This run uses the ASAP7 PDK with modified .lib files. The gates' delay, capacitance and power values were changed, so the results differ from those of the original ASAP7. The other PDK files (.lef, .gds, wire RC) are unchanged.

===== src/rtl/lcd_pkg.sv =====
// HD44780 command constants, controller state encoding and DDRAM row address helper.
package lcd_pkg;

  localparam logic [7:0] FUNC_8B2L  = 8'h38;
  localparam logic [7:0] DISP_ON    = 8'h0C;
  localparam logic [7:0] CLEAR      = 8'h01;
  localparam logic [7:0] ENTRY_INC  = 8'h06;
  localparam logic [7:0] CGRAM_BASE = 8'h40;

  // Rows 2 and 3 continue the DDRAM lines of rows 0 and 1, offset by one row width.
  localparam logic [7:0] DDRAM_ROW [0:3] = '{8'h80, 8'hC0, 8'h80, 8'hC0};

  typedef enum logic [3:0] {
    S_PWR_WAIT,
    S_FUNC,
    S_DISP_ON,
    S_CLEAR,
    S_CLR_WAIT,
    S_MODE,
    S_CG_HOME,
    S_CG_WRITE,
    S_FRAME_START,
    S_ROW_ADDR,
    S_PRINT
  } lcd_state_t;

  typedef enum logic [1:0] {
    PH_ISSUE,
    PH_DROP,
    PH_HOLD
  } bus_phase_t;

  function automatic logic [7:0] ddram_row_cmd(input logic [1:0] row, input int cols);
    logic [7:0] offset;
    offset = (row >= 2'd2) ? 8'(cols) : 8'h00;
    return DDRAM_ROW[row] + offset;
  endfunction

endpackage


===== src/rtl/lcd_tick_gen.sv =====
// Free-running divider producing a one-clock step tick every DIV clocks.
module lcd_tick_gen #(
  parameter int DIV = 125000
) (
  input  logic clk,
  input  logic rst,
  output logic tick
);

  localparam int CW = $clog2(DIV);
  localparam logic [CW-1:0] LAST = CW'(DIV - 1);

  logic [CW-1:0] cnt;

  // Count 0..DIV-1 and wrap; the tick marks the final count.
  always_ff @(posedge clk or posedge rst) begin
    if (rst) begin
      cnt <= '0;
    end else if (cnt == LAST) begin
      cnt <= '0;
    end else begin
      cnt <= cnt + CW'(1);
    end
  end

  assign tick = (cnt == LAST);

endmodule


===== src/rtl/lcd_char_ctrl.sv =====
// HD44780 write controller: init sequence, optional CGRAM load, then continuous
// refresh of a double-buffered ROWSxCOLS text frame.
module lcd_char_ctrl
  import lcd_pkg::*;
#(
  parameter int CLK_HZ   = 50_000_000,
  parameter int TICK_HZ  = 400,
  parameter int COLS     = 16,
  parameter int ROWS     = 2,
  parameter int CG_BYTES = 64
) (
  input  logic                     clk,
  input  logic                     rst,
  input  logic [8*ROWS*COLS-1:0]   text,
  input  logic                     text_valid,
  output logic                     text_ready,
  output logic [5:0]               cg_addr,
  input  logic [7:0]               cg_data,
  output logic [7:0]               lcd_data,
  output logic                     lcd_en,
  output logic                     lcd_rs,
  output logic                     lcd_rw,
  output logic                     init_done,
  output logic                     frame_done
);

  localparam int N   = ROWS * COLS;
  localparam int DIV = CLK_HZ / TICK_HZ;
  localparam int IW  = (N > 1) ? $clog2(N) : 1;
  localparam int BW  = $clog2(8 * N);

  localparam logic [4:0] COL_LAST = 5'(COLS - 1);
  localparam logic [1:0] ROW_LAST = 2'(ROWS - 1);
  localparam logic [5:0] CG_LAST  = (CG_BYTES > 0) ? 6'(CG_BYTES - 1) : 6'd0;

  logic tick;

  lcd_tick_gen #(.DIV(DIV)) u_tick (
    .clk  (clk),
    .rst  (rst),
    .tick (tick)
  );

  lcd_state_t state_q, state_d;
  bus_phase_t phase_q, phase_d;
  logic [1:0]    wait_q, wait_d;
  logic [1:0]    row_q, row_d;
  logic [4:0]    col_q, col_d;
  logic [IW-1:0] idx_q, idx_d;
  logic [5:0]    cg_addr_d;
  logic [7:0]    data_d;
  logic          en_d, rs_d, init_done_d, frame_done_d;
  logic          load_active;

  logic [8*N-1:0] pending_q, active_q;
  logic           pend_q;

  logic          is_write;
  logic [7:0]    write_val;
  logic [BW-1:0] char_lsb;
  logic [7:0]    cur_char;

  assign lcd_rw     = 1'b0;
  assign text_ready = !pend_q;

  assign char_lsb = BW'(8 * (N - 1 - int'(idx_q)));
  assign cur_char = active_q[char_lsb +: 8];

  // Select the byte the current write state puts on the bus.
  always_comb begin
    is_write  = 1'b1;
    write_val = 8'h00;
    case (state_q)
      S_FUNC:     write_val = FUNC_8B2L;
      S_DISP_ON:  write_val = DISP_ON;
      S_CLEAR:    write_val = CLEAR;
      S_MODE:     write_val = ENTRY_INC;
      S_CG_HOME:  write_val = CGRAM_BASE;
      S_CG_WRITE: write_val = cg_data;
      S_ROW_ADDR: write_val = ddram_row_cmd(row_q, COLS);
      S_PRINT:    write_val = cur_char;
      default:    is_write  = 1'b0;
    endcase
  end

  // Next-state logic: each write spends one tick each in ISSUE, DROP and HOLD.
  always_comb begin
    state_d      = state_q;
    phase_d      = phase_q;
    wait_d       = wait_q;
    row_d        = row_q;
    col_d        = col_q;
    idx_d        = idx_q;
    cg_addr_d    = cg_addr;
    en_d         = lcd_en;
    rs_d         = lcd_rs;
    data_d       = lcd_data;
    init_done_d  = init_done;
    frame_done_d = 1'b0;
    load_active  = 1'b0;
    if (tick) begin
      if (is_write) begin
        case (phase_q)
          PH_ISSUE: begin
            en_d    = 1'b1;
            rs_d    = (state_q == S_CG_WRITE) || (state_q == S_PRINT);
            data_d  = write_val;
            phase_d = PH_DROP;
          end
          PH_DROP: begin
            en_d    = 1'b0;
            phase_d = PH_HOLD;
          end
          default: begin
            phase_d = PH_ISSUE;
            case (state_q)
              S_FUNC:    state_d = S_DISP_ON;
              S_DISP_ON: state_d = S_CLEAR;
              S_CLEAR:   state_d = S_CLR_WAIT;
              S_MODE: begin
                if (CG_BYTES > 0) begin
                  cg_addr_d = 6'd0;
                  state_d   = S_CG_HOME;
                end else begin
                  init_done_d = 1'b1;
                  state_d     = S_FRAME_START;
                end
              end
              S_CG_HOME: state_d = S_CG_WRITE;
              S_CG_WRITE: begin
                if (cg_addr == CG_LAST) begin
                  init_done_d = 1'b1;
                  state_d     = S_FRAME_START;
                end else begin
                  cg_addr_d = cg_addr + 6'd1;
                end
              end
              S_ROW_ADDR: state_d = S_PRINT;
              S_PRINT: begin
                idx_d = idx_q + IW'(1);
                if (col_q == COL_LAST) begin
                  col_d = 5'd0;
                  if (row_q == ROW_LAST) begin
                    row_d        = 2'd0;
                    idx_d        = '0;
                    frame_done_d = 1'b1;
                    state_d      = S_FRAME_START;
                  end else begin
                    row_d   = row_q + 2'd1;
                    state_d = S_ROW_ADDR;
                  end
                end else begin
                  col_d = col_q + 5'd1;
                end
              end
              default: state_d = state_q;
            endcase
          end
        endcase
      end else begin
        case (state_q)
          S_PWR_WAIT: begin
            if (wait_q == 2'd3) begin
              wait_d  = 2'd0;
              state_d = S_FUNC;
            end else begin
              wait_d = wait_q + 2'd1;
            end
          end
          S_CLR_WAIT: state_d = S_MODE;
          S_FRAME_START: begin
            load_active = pend_q;
            row_d       = 2'd0;
            col_d       = 5'd0;
            idx_d       = '0;
            state_d     = S_ROW_ADDR;
          end
          default: state_d = state_q;
        endcase
      end
    end
  end

  // Controller state and registered LCD-side outputs.
  always_ff @(posedge clk or posedge rst) begin
    if (rst) begin
      state_q    <= S_PWR_WAIT;
      phase_q    <= PH_ISSUE;
      wait_q     <= 2'd0;
      row_q      <= 2'd0;
      col_q      <= 5'd0;
      idx_q      <= '0;
      cg_addr    <= 6'd0;
      lcd_en     <= 1'b0;
      lcd_rs     <= 1'b0;
      lcd_data   <= 8'h00;
      init_done  <= 1'b0;
      frame_done <= 1'b0;
    end else begin
      state_q    <= state_d;
      phase_q    <= phase_d;
      wait_q     <= wait_d;
      row_q      <= row_d;
      col_q      <= col_d;
      idx_q      <= idx_d;
      cg_addr    <= cg_addr_d;
      lcd_en     <= en_d;
      lcd_rs     <= rs_d;
      lcd_data   <= data_d;
      init_done  <= init_done_d;
      frame_done <= frame_done_d;
    end
  end

  // Double buffer: accept into pending, promote to active only at frame start.
  always_ff @(posedge clk or posedge rst) begin
    if (rst) begin
      pending_q <= {N{8'h20}};
      active_q  <= {N{8'h20}};
      pend_q    <= 1'b0;
    end else if (load_active) begin
      active_q <= pending_q;
      pend_q   <= 1'b0;
    end else if (text_valid && text_ready) begin
      pending_q <= text;
      pend_q    <= 1'b1;
    end
  end

endmodule


===== config.mk =====
export PLATFORM = asap7
export DESIGN_NAME = lcd_char_ctrl
export DESIGN_NICKNAME = d
export VERILOG_FILES = /design/src/rtl/lcd_pkg.sv /design/src/rtl/lcd_tick_gen.sv /design/src/rtl/lcd_char_ctrl.sv
export SDC_FILE = /design/constraint.sdc
export NUM_CORES = 1
export LEC_CHECK = 0
export BC_NLDM_LIB_FILES = /design/modified/asap7sc7p5t_AO_RVT_FF_nldm_211120.lib /design/modified/asap7sc7p5t_INVBUF_RVT_FF_nldm_220122.lib /design/modified/asap7sc7p5t_OA_RVT_FF_nldm_211120.lib /design/modified/asap7sc7p5t_SIMPLE_RVT_FF_nldm_211120.lib /design/modified/asap7sc7p5t_SEQ_RVT_FF_nldm_220123.lib
export BUFFER_PORTS_ARGS = -buffer_cell BUFx2_ASAP7_75t_R
export CORE_UTILIZATION = 55
export CORNER = BC
export CTS_BUF_LIST = BUFx8_ASAP7_75t_R
export CTS_CLUSTER_SIZE = 14
export DETAILED_ROUTE_END_ITERATION = 8
export PLACE_DENSITY = 0.77
export SYNTH_ARGS = -nofsm -noshare
export SYNTH_HDL_FRONTEND = slang
export SYNTH_HIERARCHICAL = 1
export SYNTH_MINIMUM_KEEP_SIZE = 0
export SYNTH_SLANG_ARGS = --single-unit
export TNS_END_PERCENT = 100

===== constraint.sdc =====
# times in ps, capacitances in fF
create_clock -name clk -period 2130 [get_ports clk]
set_input_delay 106.5 -clock clk [delete_from_list [all_inputs] [get_ports clk]]
set_output_delay 106.5 -clock clk [all_outputs]
set_load 1 [all_outputs]

===== asap7_excerpts/config.mk =====
# Excerpt of asap7/config.mk
# The design's config.mk overrides what is set with ?=.
export DONT_USE_CELLS          = *x1p*_ASAP7* *xp*_ASAP7*
export DONT_USE_CELLS          += SDF* ICG*
export IO_PLACER_H             ?= M4
export IO_PLACER_V             ?= M5
export MIN_ROUTING_LAYER       ?= M2
export MIN_CLK_ROUTING_LAYER   ?= M4
export MAX_ROUTING_LAYER       ?= M7

===== asap7_excerpts/tech.lef =====
# Excerpt of asap7/lef/asap7_tech_1x_201209.lef
LAYER M2
  TYPE ROUTING ;
  DIRECTION HORIZONTAL ;
  WIDTH 0.018 ;
  PITCH 0.045 0.036 ;
END M2
LAYER M3
  TYPE ROUTING ;
  DIRECTION VERTICAL ;
  PITCH 0.036 ;
  WIDTH 0.018 ;
END M3
LAYER M4
  TYPE ROUTING ;
  DIRECTION HORIZONTAL ;
  PITCH 0.048 ;
  WIDTH 0.024 ;
END M4
LAYER M5
  TYPE ROUTING ;
  DIRECTION VERTICAL ;
  PITCH 0.048 ;
  WIDTH 0.024 ;
END M5
LAYER M6
  TYPE ROUTING ;
  DIRECTION HORIZONTAL ;
  PITCH 0.064 ;
  WIDTH 0.032 ;
END M6
LAYER M7
  TYPE ROUTING ;
  DIRECTION VERTICAL ;
  PITCH 0.064 ;
  WIDTH 0.032 ;
  TYPE ROUTING ;
  DIRECTION VERTICAL ;
END M7
# Excerpt of asap7/lef/asap7sc7p5t_28_R_1x_220121a.lef
SITE asap7sc7p5t
  CLASS CORE ;
  SIZE 0.054 BY 0.270 ;
END asap7sc7p5t

===== asap7_excerpts/setRC.tcl =====
# Excerpt of asap7/setRC.tcl
# Resistance in kohm and capacitance in fF, per um of wire. Final timing uses extracted values instead.
set_layer_rc -layer M2 -resistance 4.62311E-02 -capacitance 1.84542E-01
set_layer_rc -layer M3 -resistance 3.63251E-02 -capacitance 1.53955E-01
set_layer_rc -layer M4 -resistance 2.03083E-02 -capacitance 1.89434E-01
set_layer_rc -layer M5 -resistance 1.93005E-02 -capacitance 1.71593E-01
set_layer_rc -layer M6 -resistance 1.18619E-02 -capacitance 1.76146E-01
set_layer_rc -layer M7 -resistance 1.25311E-02 -capacitance 1.47030E-01
set_wire_rc -signal -resistance 3.23151E-02 -capacitance 1.73323E-01
set_wire_rc -clock -resistance 5.13971E-02 -capacitance 1.44549E-01

===== asap7_excerpts/modified/cells.lib =====
/* modified .lib (not the original values) */
/* An excerpt, not the whole library; the values are the modified ones that the flow read. It holds,
   for a selection of cell families, the type with the most total area after synthesis (run 1). Some
   cells of the worst setup path after synthesis (run 1) are included. Some of that path's arcs have
   their delay table, with only the index points near the path's slews and loads. Where several
   tables fit an arc's edges, the slowest sets its delay; tables that set no delay on this path are
   left out. Further tables are examples, with their first few index points only. All files have the
   units and conditions of the first. Other cells, attributes and tables are omitted. */
/* /design/modified/asap7sc7p5t_AO_RVT_FF_nldm_211120.lib (modified) */
library (asap7sc7p5t_AO_RVT_FF_nldm_211120) {
  delay_model : table_lookup;
  capacitive_load_unit (1,ff);
  leakage_power_unit : "1pW";
  time_unit : "1ps";
  voltage_unit : "1V";
  nom_voltage : 0.77;
  lu_table_template (delay_template_7x7_x1) {
    variable_1 : input_net_transition;
    variable_2 : total_output_net_capacitance;
  }
  cell (AO221x1_ASAP7_75t_R) {
    area : 0.1458;
    pin (Y) {
      direction : output;
      function : "(A1 * A2) + (B1 * B2) + (C)";
      timing () {
        related_pin : "C";
        timing_sense : positive_unate;
        timing_type : combinational;
        when : "(A1 * !A2 * B1 * !B2)";
        cell_fall (delay_template_7x7_x1) {
          index_1 ("20, 40");
          index_2 ("0.72, 1.44, 2.88");
          values ( \
            "44.3463, 49.0195, 56.7902", \
            "51.3413, 56.111, 64.0551" \
          );
        }
      }
    }
    pin (A1) {
      direction : input;
      capacitance : 0.393298;
    }
    pin (A2) {
      direction : input;
      capacitance : 0.367659;
    }
    pin (B1) {
      direction : input;
      capacitance : 0.427826;
    }
    pin (B2) {
      direction : input;
      capacitance : 0.403189;
    }
    pin (C) {
      direction : input;
      capacitance : 0.400809;
    }
  }
  cell (AOI21x1_ASAP7_75t_R) {
    area : 0.11664;
    leakage_power () {
      value : 41.2042;
    }
    pin (Y) {
      direction : output;
      function : "(!A1 * !B) + (!A2 * !B)";
    }
    pin (A1) {
      direction : input;
      capacitance : 0.929842;
    }
    pin (A2) {
      direction : input;
      capacitance : 0.817327;
    }
    pin (B) {
      direction : input;
      capacitance : 0.931215;
    }
  }
}
/* /design/modified/asap7sc7p5t_INVBUF_RVT_FF_nldm_220122.lib (modified) */
library (asap7sc7p5t_INVBUF_RVT_FF_nldm_211120) {
  lu_table_template (delay_template_7x7_x1) {
    variable_1 : input_net_transition;
    variable_2 : total_output_net_capacitance;
  }
  cell (BUFx2_ASAP7_75t_R) {
    area : 0.0729;
    leakage_power () {
      value : 49.5778;
    }
    pin (Y) {
      direction : output;
      function : "A";
      timing () {
        related_pin : "A";
        timing_sense : positive_unate;
        timing_type : combinational;
        cell_rise (delay_template_7x7_x1) {
          index_1 ("10, 20");
          index_2 ("1.44, 2.88, 5.76");
          values ( \
            "15.8125, 18.3501, 22.8641", \
            "18.8185, 21.3402, 25.8427" \
          );
        }
      }
    }
    pin (A) {
      direction : input;
      capacitance : 0.582812;
    }
  }
  cell (INVx1_ASAP7_75t_R) {
    area : 0.04374;
    leakage_power () {
      value : 18.5912;
    }
    pin (Y) {
      direction : output;
      function : "!A";
      timing () {
        related_pin : "A";
        timing_sense : negative_unate;
        timing_type : combinational;
        cell_rise (delay_template_7x7_x1) {
          index_1 ("5, 10, 20");
          index_2 ("1.44, 2.88, 5.76, 11.52");
          values ( \
            "8.17137, 12.5794, 21.2736, 38.6526", \
            "10.0883, 14.4764, 23.216, 40.5599", \
            "13.2878, 18.4854, 27.2296, 44.5185" \
          );
        }
      }
    }
    pin (A) {
      direction : input;
      capacitance : 0.526461;
    }
  }
}
/* /design/modified/asap7sc7p5t_OA_RVT_FF_nldm_211120.lib (modified) */
library (asap7sc7p5t_OA_RVT_FF_nldm_211120) {
  lu_table_template (delay_template_7x7_x1) {
    variable_1 : input_net_transition;
    variable_2 : total_output_net_capacitance;
  }
  power_lut_template (power_template_7x7_x1) {
    variable_1 : input_transition_time;
    variable_2 : total_output_net_capacitance;
  }
  cell (OA211x2_ASAP7_75t_R) {
    area : 0.11664;
    pin (Y) {
      direction : output;
      function : "(A1 * B * C) + (A2 * B * C)";
      timing () {
        related_pin : "C";
        timing_sense : positive_unate;
        timing_type : combinational;
        when : "(A1 * !A2 * B)";
        cell_rise (delay_template_7x7_x1) {
          index_1 ("10, 20, 40, 80");
          index_2 ("1.44, 2.88");
          values ( \
            "29.5609, 33.623", \
            "31.4763, 35.5172", \
            "34.4494, 38.5745", \
            "38.5235, 42.7268" \
          );
        }
      }
    }
    pin (A1) {
      direction : input;
      capacitance : 0.454579;
    }
    pin (A2) {
      direction : input;
      capacitance : 0.479152;
    }
    pin (B) {
      direction : input;
      capacitance : 0.367094;
    }
    pin (C) {
      direction : input;
      capacitance : 0.375699;
    }
  }
  cell (OA21x2_ASAP7_75t_R) {
    area : 0.10206;
    leakage_power () {
      value : 98.2662;
    }
    pin (Y) {
      direction : output;
      function : "(A1 * B) + (A2 * B)";
      internal_power () {
        related_pin : "B";
        when : "(!A1 * A2)";
        rise_power (power_template_7x7_x1) {
          index_1 ("5, 10, 20");
          index_2 ("1.44, 2.88, 5.76");
          values ( \
            "0.11055, 0.115666, 0.121367", \
            "0.107546, 0.112323, 0.118327", \
            "0.105124, 0.108543, 0.110648" \
          );
        }
      }
    }
    pin (A1) {
      direction : input;
      capacitance : 0.51942;
    }
    pin (A2) {
      direction : input;
      capacitance : 0.544732;
    }
    pin (B) {
      direction : input;
      capacitance : 0.53451;
    }
  }
}
/* /design/modified/asap7sc7p5t_SIMPLE_RVT_FF_nldm_211120.lib (modified) */
library (asap7sc7p5t_SIMPLE_RVT_FF_nldm_250407) {
  lu_table_template (delay_template_7x7) {
    variable_1 : input_net_transition;
    variable_2 : total_output_net_capacitance;
  }
  power_lut_template (power_template_7x7) {
    variable_1 : input_transition_time;
    variable_2 : total_output_net_capacitance;
  }
  cell (AND2x2_ASAP7_75t_R) {
    area : 0.08748;
    cell_leakage_power : 85.9061;
    leakage_power () {
      value : 85.9061;
    }
    pin (Y) {
      direction : output;
      function : "(A * B)";
      timing () {
        related_pin : "A";
        timing_sense : positive_unate;
        timing_type : combinational;
        cell_rise (delay_template_7x7) {
          index_1 ("5, 10");
          index_2 ("1.44, 2.88, 5.76");
          values ( \
            "16.419, 19.2304, 24.0801", \
            "17.5149, 20.3236, 25.167" \
          );
        }
      }
    }
    pin (A) {
      direction : input;
      capacitance : 0.390214;
    }
    pin (B) {
      direction : input;
      capacitance : 0.398138;
    }
  }
  cell (NAND2x1_ASAP7_75t_R) {
    area : 0.08748;
    cell_leakage_power : 65.7205;
    leakage_power () {
      value : 65.7205;
    }
    pin (Y) {
      direction : output;
      function : "(!A) + (!B)";
      internal_power () {
        related_pin : "B";
        rise_power (power_template_7x7) {
          index_1 ("5, 10, 20");
          index_2 ("0.72, 1.44, 2.88");
          values ( \
            "0.142446, 0.155739, 0.167902", \
            "0.129919, 0.141452, 0.154867", \
            "0.12549, 0.13239, 0.141646" \
          );
        }
      }
    }
    pin (A) {
      direction : input;
      capacitance : 0.798445;
    }
    pin (B) {
      direction : input;
      capacitance : 0.799607;
    }
  }
  cell (NAND3x1_ASAP7_75t_R) {
    area : 0.16038;
    pin (Y) {
      direction : output;
      function : "(!A) + (!B) + (!C)";
      timing () {
        related_pin : "C";
        timing_sense : negative_unate;
        timing_type : combinational;
        cell_fall (delay_template_7x7) {
          index_1 ("10, 20, 40");
          index_2 ("0.72, 1.44");
          values ( \
            "10.9672, 13.1687", \
            "12.3684, 14.7558", \
            "13.9745, 16.7501" \
          );
        }
      }
    }
    pin (A) {
      direction : input;
      capacitance : 1.0513;
    }
    pin (B) {
      direction : input;
      capacitance : 1.02265;
    }
    pin (C) {
      direction : input;
      capacitance : 0.986723;
    }
  }
  cell (NOR2x1_ASAP7_75t_R) {
    area : 0.08748;
    cell_leakage_power : 31.1936;
    leakage_power () {
      value : 31.1936;
    }
    pin (Y) {
      direction : output;
      function : "(!A * !B)";
      timing () {
        related_pin : "A";
        timing_sense : negative_unate;
        timing_type : combinational;
        cell_rise (delay_template_7x7) {
          index_1 ("5, 10, 20");
          index_2 ("0.72, 1.44");
          values ( \
            "7.41358, 9.47765", \
            "8.74522, 10.8752", \
            "10.4608, 13.0003" \
          );
        }
      }
    }
    pin (A) {
      direction : input;
      capacitance : 1.10033;
    }
    pin (B) {
      direction : input;
      capacitance : 1.11523;
    }
  }
  cell (OR3x1_ASAP7_75t_R) {
    area : 0.08748;
    cell_leakage_power : 50.2366;
    leakage_power () {
      value : 50.2366;
    }
    pin (Y) {
      direction : output;
      function : "(A) + (B) + (C)";
    }
    pin (A) {
      direction : input;
      capacitance : 0.47066;
    }
    pin (B) {
      direction : input;
      capacitance : 0.441495;
    }
    pin (C) {
      direction : input;
      capacitance : 0.465313;
    }
  }
  cell (OR5x1_ASAP7_75t_R) {
    area : 0.11664;
    pin (Y) {
      direction : output;
      function : "(A) + (B) + (C) + (D) + (E)";
      timing () {
        related_pin : "E";
        timing_sense : positive_unate;
        timing_type : combinational;
        cell_fall (delay_template_7x7) {
          index_1 ("10, 20, 40");
          index_2 ("0.72, 1.44, 2.88");
          values ( \
            "45.9283, 50.4258, 57.7565", \
            "47.9936, 52.4946, 59.8151", \
            "51.3699, 55.8919, 63.22" \
          );
        }
      }
    }
    pin (A) {
      direction : input;
      capacitance : 0.408485;
    }
    pin (B) {
      direction : input;
      capacitance : 0.376184;
    }
    pin (C) {
      direction : input;
      capacitance : 0.374741;
    }
    pin (D) {
      direction : input;
      capacitance : 0.375034;
    }
    pin (E) {
      direction : input;
      capacitance : 0.404387;
    }
  }
  cell (TIEHIx1_ASAP7_75t_R) {
    area : 0.04374;
    cell_leakage_power : 0.458368;
    leakage_power () {
      value : 0.458368;
    }
    pin (H) {
      direction : output;
      function : "1";
    }
  }
  cell (XOR2x2_ASAP7_75t_R) {
    area : 0.16038;
    cell_leakage_power : 74.1284;
    leakage_power () {
      value : 74.1284;
    }
    pin (Y) {
      direction : output;
      function : "(A * !B) + (!A * B)";
      timing () {
        related_pin : "A";
        timing_sense : non_unate;
        timing_type : combinational;
        cell_rise (delay_template_7x7) {
          index_1 ("5, 10");
          index_2 ("1.44, 2.88, 5.76");
          values ( \
            "37.3187, 41.4953, 48.6052", \
            "39.6893, 43.8726, 50.981" \
          );
        }
      }
    }
    pin (A) {
      direction : input;
      capacitance : 1.0257;
    }
    pin (B) {
      direction : input;
      capacitance : 1.11419;
    }
  }
}
/* /design/modified/asap7sc7p5t_SEQ_RVT_FF_nldm_220123.lib (modified) */
library (asap7sc7p5t_SEQ_RVT_FF_nldm_220123) {
  lu_table_template (delay_template_7x7) {
    variable_1 : input_net_transition;
    variable_2 : total_output_net_capacitance;
  }
  power_lut_template (passive_power_template_7x1) {
    variable_1 : input_transition_time;
  }
  cell (DFFASRHQNx1_ASAP7_75t_R) {
    area : 0.37908;
    leakage_power () {
      value : 104.869;
    }
    pin (QN) {
      direction : output;
      function : "IQN";
      timing () {
        related_pin : "CLK";
        timing_sense : non_unate;
        timing_type : rising_edge;
        cell_fall (delay_template_7x7) {
          index_1 ("5, 10");
          index_2 ("1.44, 2.88, 5.76, 11.52");
          values ( \
            "69.558, 80.4214, 96.9906, 123.712", \
            "72.202, 83.0665, 99.6308, 126.351" \
          );
        }
      }
    }
    pin (CLK) {
      direction : input;
      capacitance : 0.402522;
      internal_power () {
        when : "(!D * !RESETN * !SETN * !QN)";
        rise_power (passive_power_template_7x1) {
          index_1 ("5, 10, 20");
          values ( \
            "0.311085, 0.306584, 0.302224" \
          );
        }
      }
    }
    pin (D) {
      direction : input;
      capacitance : 0.498743;
    }
    pin (RESETN) {
      direction : input;
      capacitance : 0.642327;
    }
    pin (SETN) {
      direction : input;
      capacitance : 0.931568;
    }
    ff (IQN,IQNN) {
      clear : "!SETN";
      clocked_on : "CLK";
      next_state : "!D";
      preset : "!RESETN";
    }
  }
}

The following results are with the modified .lib, not the original.
== The excerpt's cells in the synthesized netlist (run 1) ==
Cells by type
  DFFASRHQNx1: number 568, area of all instances 215.317 µm²
  NAND2x1: number 404, area of all instances 35.342 µm²
  OA21x2: number 342, area of all instances 34.905 µm²
  AND2x2: number 271, area of all instances 23.707 µm²
  AOI21x1: number 202, area of all instances 23.561 µm²
  BUFx2: number 175, area of all instances 12.758 µm²
  OA211x2: number 75, area of all instances 8.748 µm²
  INVx1: number 105, area of all instances 4.593 µm²
  OR3x1: number 37, area of all instances 3.237 µm²
  AO221x1: number 12, area of all instances 1.750 µm²
  XOR2x2: number 9, area of all instances 1.443 µm²
  OR5x1: number 7, area of all instances 0.816 µm²
  NOR2x1: number 9, area of all instances 0.787 µm²
  NAND3x1: number 4, area of all instances 0.642 µm²
  TIEHIx1: number 2, area of all instances 0.087 µm²
  other types (25): number 224, area of all instances 23.415 µm²
  all cells: number 2446, area of all instances 391.108 µm²

== Slew, load and delay along the worst setup path after synthesis (run 1) ==
OpenSTA, ideal clock, no wires.
Launch
  path type: flip-flop to flip-flop
  clock arrival at the launching flip-flop: 0.0 ps
Arcs
  DFFASRHQNx1: pins CLK -> QN, edge in and out rise -> fall, input slew 0.0 ps, fanout 5, load 3.43 fF, cell delay 80.9 ps, output arrival 80.9 ps
  OR3x1: pins A -> Y, edge in and out fall -> fall, input slew 50.6 ps, fanout 4, load 2.03 fF, cell delay 46.5 ps, output arrival 127.4 ps
  OR4x1: pins C -> Y, edge in and out fall -> fall, input slew 22.6 ps, fanout 1, load 0.40 fF, cell delay 38.0 ps, output arrival 165.5 ps
  OR5x1: pins E -> Y, edge in and out fall -> fall, input slew 12.8 ps, fanout 1, load 0.58 fF, cell delay 45.6 ps, output arrival 211.1 ps
  BUFx2: pins A -> Y, edge in and out fall -> fall, input slew 15.7 ps, fanout 8, load 3.55 fF, cell delay 21.9 ps, output arrival 233.0 ps
  INVx1: pins A -> Y, edge in and out fall -> rise, input slew 13.4 ps, fanout 7, load 3.98 fF, cell delay 19.2 ps, output arrival 252.2 ps
  OA211x2: pins C -> Y, edge in and out rise -> rise, input slew 30.1 ps, fanout 1, load 0.58 fF, cell delay 30.5 ps, output arrival 282.7 ps
  BUFx2: pins A -> Y, edge in and out rise -> rise, input slew 12.1 ps, fanout 5, load 3.80 fF, cell delay 20.4 ps, output arrival 303.1 ps
  NAND3x1: pins C -> Y, edge in and out rise -> fall, input slew 15.8 ps, fanout 2, load 0.98 fF, cell delay 12.6 ps, output arrival 315.8 ps
  AO221x1: pins C -> Y, edge in and out fall -> fall, input slew 26.4 ps, fanout 2, load 0.90 fF, cell delay 47.7 ps, output arrival 363.5 ps
  OR4x1: pins B -> Y, edge in and out fall -> fall, input slew 18.0 ps, fanout 1, load 0.36 fF, cell delay 35.4 ps, output arrival 398.9 ps
  OA211x2: pins B -> Y, edge in and out fall -> fall, input slew 12.6 ps, fanout 1, load 0.58 fF, cell delay 37.0 ps, output arrival 435.9 ps
  BUFx2: pins A -> Y, edge in and out fall -> fall, input slew 12.8 ps, fanout 1, load 0.50 fF, cell delay 15.9 ps, output arrival 451.9 ps
At the end point
  arrival time: 451.9 ps
  data required time: 2121.4 ps
  slack: 1669.5 ps

The following results are with the modified .lib, not the original.
==> reports/qor.yml, run 1 <==
yosys:
  netlist.area_leader.share_pct: 55.1
  postSynthRegisterBits: 568
  leading_cell_types_by_total_area_after_synthesis: "DFFASRHQNx1_ASAP7_75t_R, NAND2x1_ASAP7_75t_R, OA21x2_ASAP7_75t_R"
  synth.distinct_cells: 40
  synthesis.instances: 2446
  syn_avg_cell_area_um2: 0.160
  synth-warning-count: 33
  asyncSetResetFlopFracSynth_pct: 100
  netlist_area_um2: 391
  yosysTopAreaCell: "DFFASRHQNx1_ASAP7_75t_R"
  ys.flop_type: "DFFASRHQNx1_ASAP7_75t_R"
  synth_seq_area_share_pct: 55.1
finish:
  ff_latch_area_um2: 215
  filler_cell_count: 3611
  area_delta_synth_final_pct: 14.2
  layout.nets: 3462
  share_of_the_core_filled_with_cells_in_the_final_layout_pct: 63.4
  postLayoutCellArea_um2: 447
  post_route_cells_drive_above_1_share_pct: 34.7
  antenna-diode-count: 0
  multi_input_comb_area_um2: 158
setup_path:
  crit_slowest_cell: "OR5x2_ASAP7_75t_R"
  critPathKind: "flop to flop"
  cp.required_ps: 2174
  cpPeakStageDelay_ps: 121
  critical_path.startpoint_type: "flop"
  cp_cell_sequence: "OR3x1 > OR4x1 > OR5x1 > INVx1 > INVx1 > OR5x2 > BUFx6f > AND2x2 > AOI21x1"
  timing.critical_path.arrival_ps: 712
  crit_path_frequent_cell: "INVx1_ASAP7_75t_R"
  critPathCaptureType: "flop"
  path_max_fanout: 131
run:
  max_cap_violations: 0
timing:
  final_min_period_over_clock_period_pct: 31.4
  rsz0062_at_grt: "false"
  final_period_minus_worst_setup_slack_ps: 668
  finalClockSkew_ps: 5.94
  slew_viol_final: 84
  hold_viol: 0
  slew-limit-headroom_pct: -19.7
  final.setup.tns_ps: 0
  finalHoldWorstSlack_ps: 30.3
  tightest_slew_ps: 383
  clock.fmax_mhz: 1500
  setup-violations-final: 0
die:
  fp.dieArea_um2: 822
  total_core_area_um2: 704
  die_y_um: 28.7
  chipWidth_um: 28.7
  initial_utilization_pct: 55.5
  placementRows: 98
  boundaryPins: 287
placement:
  post-dp-hpwl_mm: 5.67
  gp_congestion: 0.582
  port_buffers: 285
  dpl-instance-area_um2: 433
clock_tree:
  clock_tree.buffer_depth: 3
  cts_tree: "built"
  clk_pin_slew_worst_paths_ps: 13
  cts_hold_buf: 0
  cts.sinks: 568
  clockRootBuffer: "BUFx8_ASAP7_75t_R"
  post_cts.repair.setup_buffers: 0
  cts_buffers: 57
  clkLatencyLatePin_ps: 77
  postCtsResizedCells: 0
  cts_max_level: 2
global_route:
  final_global_route_overflow_total: 0
  grt_first_pass_wirelength_mm: 12.9
  grt_max_degree: 153
  groute.usage.overall_pct: 12.1
  first_global_vias: 23200
routing:
  ant_nets: 0
  route.detailed.vias_per_inst: 7.41
  routed_wl_mm: 8.38
  routed_wire_length_per_instance_um: 2.41
  drt_pre_antenna_iters: 4
  drc_errors: 0
  drtIter0Drc: 737
  num_vias: 25800
worst_hold_path:
  class_of_the_tightest_hold_or_removal_check: "input pin to async pin"
power_and_ir_drop:
  p_leak_nw: 158
  p_total_mw: 0.557
  power_per_cell_area_nw_per_um2: 1250
  irDropWorstVdd_mv: 0.542
outcome:
  status: "finished, violations left"
  violations: "max-slew violations"
-- power breakdown --
part / switching [mW] / internal (mW) / leakage, nW / total, mW
combinational: 0.0288 / 0.0205 / 117 / 0.0493
sequential: 0.0187 / 0.287 / 34.7 / 0.305
clock: 0.123 / 0.0792 / 6.42 / 0.203
-- stage by stage --
| step | setup slack, ps | cells |
|---|---|---|
| 6_report | 1462 | 3483 |
| 4_1_cts | 1518 | 3483 |
| 2_1_floorplan | 471 | 3012 |
| 5_1_grt | 1445 | 3483 |
| 3_3_place_gp | 1533 | 3382 |
| 3_5_place_dp | 1526 | 3382 |
-- logic make-up (layout without fill, tap and decap cells) --
| group | count (synthesis) | count (layout) | share of synthesized area (%) |
|---|---|---|---|
| AND/OR/NAND/NOR | 799 | 799 | 18.2 |
| AO/OA/AOI/OAI | 779 | 779 | 21.7 |
| flip-flops | 568 | 568 | 55.1 |
| buffers and inverters | 286 | 511 | 4.57 |
| XOR/XNOR | 11 | 11 | 0.451 |
| other | 3 | 569 | 0.0336 |
-- path summary, 6_finish.rpt --
kind,to,start,cells after the start,slack (ps)
setup / recovery,active_q[176]$_DFFE_PP0P_,u_tick/cnt[0]$_DFF_PP0_,9,1462
hold / removal,pending_q[166]$_DFFE_PP0P_,rst,2,30
setup reg to reg,active_q[176]$_DFFE_PP0P_,u_tick/cnt[0]$_DFF_PP0_,9,1462
hold reg to reg,init_done$_DFFE_PP0P_,init_done$_DFFE_PP0P_,1,63
max in group asynchronous,pending_q[117]$_DFFE_PP1P_,rst,4,1667
min in group clk,pending_q[245]$_DFFE_PP1P_,text[245],2,41
-- worst max-delay path: cells and delay by family, from the launching register on --
kind                   cells  cell delay (ps)
buffers and inverters      3              102
AND/OR/NAND/NOR            5              328
flip-flops                 1               92
AO/OA/AOI/OAI              1               17
-- final cells by class --
| cell class | count | share of cell area [%] |
|---|---|---|
| Clock inverter | 34 | 0.434 |
| Timing Repair Buffer | 303 | 5.15 |
| Tie cell | 569 | 5.57 |
| Tap cell | 246 | 1.61 |
| Multi-Input combinational cell | 1589 | 35.4 |
| Inverter | 107 | 1.06 |
| Clock buffer | 67 | 2.62 |
| Sequential cell | 568 | 48.2 |
-- synth_stat cells, types with 3 or more instances --
cell type / count
AOI22x1_ASAP7_75t_R: 6
NAND3x1_ASAP7_75t_R: 4
OR4x2_ASAP7_75t_R: 3
OR4x1_ASAP7_75t_R: 21
AND2x2_ASAP7_75t_R: 271
OR2x2_ASAP7_75t_R: 17
OA21x2_ASAP7_75t_R: 342
OA31x2_ASAP7_75t_R: 3
NOR2x1_ASAP7_75t_R: 9
DFFASRHQNx1_ASAP7_75t_R: 568
BUFx2_ASAP7_75t_R: 175
AOI21x1_ASAP7_75t_R: 202
XOR2x2_ASAP7_75t_R: 9
AO22x1_ASAP7_75t_R: 16
AND3x1_ASAP7_75t_R: 16
AO221x1_ASAP7_75t_R: 12
NAND2x1_ASAP7_75t_R: 404
OA211x2_ASAP7_75t_R: 75
AO21x1_ASAP7_75t_R: 79
BUFx3_ASAP7_75t_R: 3
OR3x1_ASAP7_75t_R: 37
INVx1_ASAP7_75t_R: 105
AND4x1_ASAP7_75t_R: 6
AO32x1_ASAP7_75t_R: 6
OR5x1_ASAP7_75t_R: 7
OAI21x1_ASAP7_75t_R: 30
-- metal layers --
| layer | vias to the layer above | GRT usage [%] | wire (µm) |
|---|---|---|---|
| M1 | 9094 | - | - |
| M3 | 1863 | 24.2 | 4160 |
| M6 | 0 | 0 | 0 |
| M2 | 14600 | 30.0 | 2970 |
| M4 | 252 | 2.66 | 962 |
| M5 | 0 | 2.73 | 286 |
| M7 | - | 0 | 0 |
-- flip-flops by register name, summed over array words and instances (netlist names), 4 cells and up --
signal,flops
lcd_data,8
cg_addr,6
active_q,256
col_q,5
pending_q,256
idx_q,5
u_tick/cnt,17
state_q,4
-- cell usage in the layout, fill, tap and decap left out, drive strengths merged, types with 2 or more instances in the layout --
master	Yosys	routed
AND4	6	6
XOR2	9	9
OR3	40	40
DFFASRHQN	568	568
OA211	75	75
AO32	6	6
OR5	7	7
OAI21	30	30
AND3	16	16
AO221	12	12
OA21	342	342
OR4	24	24
INV	107	141
OA31	3	3
AO222	2	2
OR2	17	17
AO21	79	79
NAND3	4	4
NAND2	404	404
AND2	271	271
AOI22	6	6
TIEHI	2	568
AO22	16	16
XNOR2	2	2
AOI21	202	202
NOR2	9	9
BUF	179	370
OA33	2	2
No activity file was read; power rests on OpenSTA's default activity.
==> run 2, diff against run 1 <==
==> constraint.sdc (replaced) <==
# times in ps, capacitances in fF
create_clock -name clk -period 680 [get_ports clk]
set_input_delay 34 -clock clk [delete_from_list [all_inputs] [get_ports clk]]
set_output_delay 34 -clock clk [all_outputs]
set_load 1 [all_outputs]
The following results are with the modified .lib, not the original.
==> reports/qor.yml, run 2 (synthesized netlist as in run 1, its figures left out) <==
outcome:
  status: "finished, violations left"
  violations: "max-slew violations"
power_and_ir_drop:
  net-switching-power_mw: 0.580
  seqPwrFrac_pct: 51.7
  irDropWorstVdd_mv: 2.28
  power_per_cell_area_nw_per_um2: 3680
  p_leak_nw: 181
  p_total_mw: 1.86
  cellInternalPower_mw: 1.28
  share_comb_of_total_power_pct: 13.5
  swShare_pct: 31.2
  relative_contribution_of_the_clock_network_to_total_power_pct: 34.8
placement:
  dpl-instance-area_um2: 435
  port_buffers: 285
  post-dp-hpwl_mm: 5.84
  gp_congestion: 0.589
clock_tree:
  clk_pin_slew_worst_paths_ps: 12
  cts_tree: "built"
  clock_tree.buffer_depth: 3
  clkLatencyLatePin_ps: 77
  post_cts.repair.setup_buffers: 0
  clockRootBuffer: "BUFx8_ASAP7_75t_R"
  cts.sinks: 568
  cts_buffers: 57
  postCtsResizedCells: 0
  cts_max_level: 2
setup_path:
  timing.critical_path.arrival_ps: 608
  path_max_fanout: 46
  cp.required_ps: 727
  critPathKind: "flop to flop"
  critPathCaptureType: "flop"
  critical_path.startpoint_type: "flop"
die:
  placementRows: 98
  chipWidth_um: 28.7
  die_y_um: 28.7
  total_core_area_um2: 704
  initial_utilization_pct: 55.5
  boundaryPins: 287
  fp.dieArea_um2: 822
timing:
  rsz0062_at_grt: "false"
  finalClockSkew_ps: 5.89
  final_min_period_over_clock_period_pct: 82.6
  tightest_slew_ps: 371
  hold_viol: 0
  setup-violations-final: 0
  slew_viol_final: 77
  final.setup.tns_ps: 0
  clock.fmax_mhz: 1780
  slew-limit-headroom_pct: -15.9
  final_period_minus_worst_setup_slack_ps: 562
routing:
  routed_wire_length_per_instance_um: 2.27
  drtIter0Drc: 864
  routed_wl_mm: 9.69
  ant_nets: 0
  num_vias: 29800
  drt_pre_antenna_iters: 4
  route.detailed.vias_per_inst: 6.98
  drc_errors: 0
global_route:
  groute.usage.overall_pct: 13.8
  final_global_route_overflow_total: 0
  grt_first_pass_wirelength_mm: 14.8
  first_global_vias: 27600
  grt_max_degree: 153
finish:
  postLayoutCellArea_um2: 505
  mostFrequentLayoutCell: "BUFx2_ASAP7_75t_R"
  ff_latch_area_um2: 215
  antenna-diode-count: 0
  layout.nets: 4253
  area_delta_synth_final_pct: 29.2
  filler_cell_count: 3086
  mostFrequentLayoutCells: "BUFx2_ASAP7_75t_R, DFFASRHQNx1_ASAP7_75t_R, TIEHIx1_ASAP7_75t_R, NAND2x1_ASAP7_75t_R, OA21x2_ASAP7_75t_R"
  multi_input_comb_area_um2: 158
  post_route_cells_drive_above_1_share_pct: 47.5
  biggestRegsByFlops: "active_q: 256 flops, pending_q: 256 flops, u_tick/cnt: 17 flops"
worst_hold_path:
  class_of_the_tightest_hold_or_removal_check: "input pin to flop"
run:
  max_cap_violations: 0
## run 2: final timing paths
kind | from | to | slack [ps] | depth (start not counted)
setup / recovery | u_tick/cnt[0]$_DFF_PP0_ | active_q[8]$_DFFE_PP0P_ | 118 | 9
hold / removal | cg_data[0] | lcd_data[0]$_DFFE_PP0P_ | 4 | 4
setup reg to reg | u_tick/cnt[0]$_DFF_PP0_ | active_q[8]$_DFFE_PP0P_ | 118 | 9
hold reg to reg | init_done$_DFFE_PP0P_ | init_done$_DFFE_PP0P_ | 67 | 1
max in group asynchronous | rst | active_q[93]$_DFFE_PP1P_ | 388 | 6
min in group asynchronous | rst | u_tick/cnt[10]$_DFF_PP0_ | 11 | 5
## run 2: layout make-up
type,instances,area share [%]
sequential,568,42.6
multi-input combinational,1589,31.3
timing repair buffer,1094,16.1
tie,569,4.93
clock buffer,72,2.49
tap,246,1.42
inverter,107,0.961
clock inverter,24,0.254
## run 2: power groups by stage
stage,clock network (mW),logic [mW],registers [mW]
after global placement,0,0.149,0.977
after floorplan,0,0.114,0.968
after CTS,0.645,0.231,0.960
after global routing,0.685,0.268,0.963
final,0.647,0.252,0.962
after detailed placement,0,0.151,0.977
## run 2: routing by layer
| layer | global-route usage [%] | routed length [µm] |
|---|---|---|
| M2 | 32.5 | 3120 |
| M3 | 29.8 | 5140 |
| M4 | 2.49 | 1110 |
| M5 | 2.95 | 328 |
| M6 | 0 | 0 |
| M7 | 0 | 0 |
## run 2: worst max-delay path, cell delays in order (launching register included)
cell and delay, ps:
DFFASRHQNx1_ASAP7_75t_R 91, OR3x1_ASAP7_75t_R 49, OR4x1_ASAP7_75t_R 39, OR5x1_ASAP7_75t_R 64, INVx1_ASAP7_75t_R 36, INVx1_ASAP7_75t_R 14, OR5x2_ASAP7_75t_R 116, BUFx6f_ASAP7_75t_R 49
AND2x2_ASAP7_75t_R 24, AOI21x1_ASAP7_75t_R 15
## run 2: metrics by stage
| step | setup slack (ps) | util (%) | instances | hold slack, ps |
|---|---|---|---|---|
| finish | 118 | 71.7 | 4269 | 4.46 |
| global route | 107 | 71.7 | 4269 | 0.0273 |
| CTS | 132 | 70.9 | 4193 | -32.6 |
| detailed placement | 137 | 61.7 | 3397 | 37.0 |
| global placement | 144 | 61.7 | 3397 | 38.0 |
| floorplan | 119 | - | 3012 | 23.5 |
## run 2: what timing repair did
action                                 in CTS  in global routing
setup endpoints to repair                   0                  0
hold buffers                              700                 76
endpoints found under the hold margin     377                 26
==> run 3, diff against run 2 <==
==> constraint.sdc (replaced) <==
# times in ps, capacitances in fF
create_clock -name clk -period 562 [get_ports clk]
set_input_delay 28.1 -clock clk [delete_from_list [all_inputs] [get_ports clk]]
set_output_delay 28.1 -clock clk [all_outputs]
set_load 1 [all_outputs]
The following results are with the modified .lib, not the original.
==> reports/qor.yml, run 3 (synthesized netlist as in run 1, its figures left out) <==
outcome:
  status: "finished clean"
clock_tree:
  cts_tree: "built"
  cts_hold_buf: 704
  clkLatencyLatePin_ps: 77
  post_cts.repair.setup_buffers: 0
  clk_pin_slew_worst_paths_ps: 14
  clock_tree.buffer_depth: 3
  cts.sinks: 568
  cts_buffers: 58
  cts_max_level: 2
  clockRootBuffer: "BUFx8_ASAP7_75t_R"
setup_path:
  critical_path.reg2reg.startpoint: "u_tick/cnt[0]$_DFF_PP0_"
  critPathKind: "flop to flop"
  path_depth: 9
  cp_cell_sequence: "OR3x1 > OR4x1 > OR5x1 > INVx1 > INVx1 > OR5x2 > BUFx6f > AND2x2 > AOI21x1"
  crit_slowest_cell: "DFFASRHQNx1_ASAP7_75t_R"
  rr_worst_depth: 9
  cpPeakStageDelay_ps: 92
  cp.required_ps: 611
  critical_path.startpoint_type: "flop"
  timing.critical_path.arrival_ps: 600
  cell_type_group_with_the_largest_total_delay_on_the_critical_path: "simple AND/OR/NAND/NOR gates"
  crit_start: "u_tick/cnt[0]$_DFF_PP0_"
  path_max_fanout: 108
  critPathBufInv: 3
  worst_r2r_end: "active_q[242]$_DFFE_PP0P_"
  critPathCaptureType: "flop"
  timing.reg2reg.setup_slack_ps: 11
  crit_path_frequent_cell: "INVx1_ASAP7_75t_R"
  critPathCapture: "active_q[242]$_DFFE_PP0P_"
routing:
  m4_wirelength_mm: 1.18
  drc_errors: 0
  route.top_layer_used: "M7"
  wirelength_m2_mm: 3.22
  m3_wirelength_mm: 5.36
  ant_nets: 0
  drtIter0Drc: 977
  num_vias: 30700
  routed_wl_mm: 10.1
  drt_pre_antenna_iters: 4
  route.detailed.vias_per_inst: 6.94
  routed_wire_length_per_instance_um: 2.29
placement:
  port_buffers: 285
  gp_congestion: 0.588
  preCtsSetupSlack_ps: 68.4
  post-dp-hpwl_mm: 5.86
  dpl-instance-area_um2: 436
worst_hold_path:
  class_of_the_tightest_hold_or_removal_check: "input pin to flop"
  cell_count_of_the_worst_hold_path: 5
timing:
  setup-violations-final: 0
  rsz0062_at_grt: "false"
  tightest_slew_ps: 210
  final_min_period_over_clock_period_pct: 98.0
  hold_viol: 0
  slew_viol_final: 0
  final_period_minus_worst_setup_slack_ps: 551
  clock.fmax_mhz: 1810
  finalClockSkew_ps: 5.47
  final.setup.tns_ps: 0
  slew-limit-headroom_pct: 34.3
  postLayoutSetupSlackWorst_ps: 11.0
global_route:
  final_global_route_overflow_total: 0
  grt_first_pass_wirelength_mm: 14.7
  grt_max_degree: 124
  first_global_vias: 27400
  groute.usage.overall_pct: 13.7
power_and_ir_drop:
  irDropWorstVdd_mv: 2.84
  power_per_cell_area_nw_per_um2: 4420
  p_leak_nw: 185
  p_total_mw: 2.29
die:
  fp.dieArea_um2: 822
  chipWidth_um: 28.7
  initial_utilization_pct: 55.5
  boundaryPins: 287
  die_y_um: 28.7
  total_core_area_um2: 704
  placementRows: 98
finish:
  filler_cell_count: 3016
  post_route_cells_drive_above_1_share_pct: 49.3
  area_delta_synth_final_pct: 32.1
  antenna-diode-count: 0
  postLayoutCellArea_um2: 517
  layout.nets: 4397
  mostFrequentLayoutCells: "BUFx2_ASAP7_75t_R, DFFASRHQNx1_ASAP7_75t_R, TIEHIx1_ASAP7_75t_R, NAND2x1_ASAP7_75t_R, OA21x2_ASAP7_75t_R"
  mostFrequentLayoutCell: "BUFx2_ASAP7_75t_R"
  biggestRegsByFlops: "active_q: 256 flops, pending_q: 256 flops, u_tick/cnt: 17 flops"
  share_of_the_core_filled_with_cells_in_the_final_layout_pct: 73.3
run:
  max_cap_violations: 0
==> run 3: cell count changes in the layout (fill, tap and decap cells not counted), sizes merged <==
cell  delta
BUF    +143
INV     +10
==> run 3: worst min path at each step <==
stage | start | endpoint
6_report | text[91] | pending_q[91]$_DFFE_PP0P_
5_1_grt | text[97] | pending_q[97]$_DFFE_PP0P_
4_1_cts | text[116] | pending_q[116]$_DFFE_PP0P_
3_5_place_dp | text[223] | pending_q[223]$_DFFE_PP0P_
3_3_place_gp | text[15] | pending_q[15]$_DFFE_PP0P_
2_1_floorplan | rst | u_tick/cnt[0]$_DFF_PP0_
==> run 3: layer usage <==
layer / up-vias / track usage [%]
M2: 16900 / 32.3
M6: 2 / 0
M7: - / 0
M3: 2482 / 29.2
M1: 11000 / -
M5: 2 / 2.99
M4: 332 / 2.77
==> run 3: power breakdown <==
| part | internal (mW) | leakage [nW] | switching (mW) |
|---|---|---|---|
| sequential | 1.09 | 34.7 | 0.0774 |
| clock | 0.321 | 6.80 | 0.478 |
| combinational | 0.154 | 143 | 0.169 |
==> run 3: final cells by class <==
class	count	area (µm²)	area share, %
clock buffer	72	12.6	2.44
timing repair buffer	1237	91.9	17.8
multi-input combinational	1589	158	30.6
sequential	568	215	41.7
tie	569	24.9	4.82
inverter	107	4.86	0.940
clock inverter	34	1.85	0.358
tap	246	7.17	1.39
==> run 3: worst min-delay path: stages <==
cell,delay [ps]
BUFx2_ASAP7_75t_R,12
BUFx2_ASAP7_75t_R,14
BUFx2_ASAP7_75t_R,13
OA21x2_ASAP7_75t_R,22
BUFx2_ASAP7_75t_R,14
==> run 3: through the flow <==
step	hold WS, ps	instances
CTS	-38.6	4215
global placement	45.0	3405
floorplan	17.6	3012
finish	4.38	4422
detailed placement	45.1	3405
global route	-0.505	4422
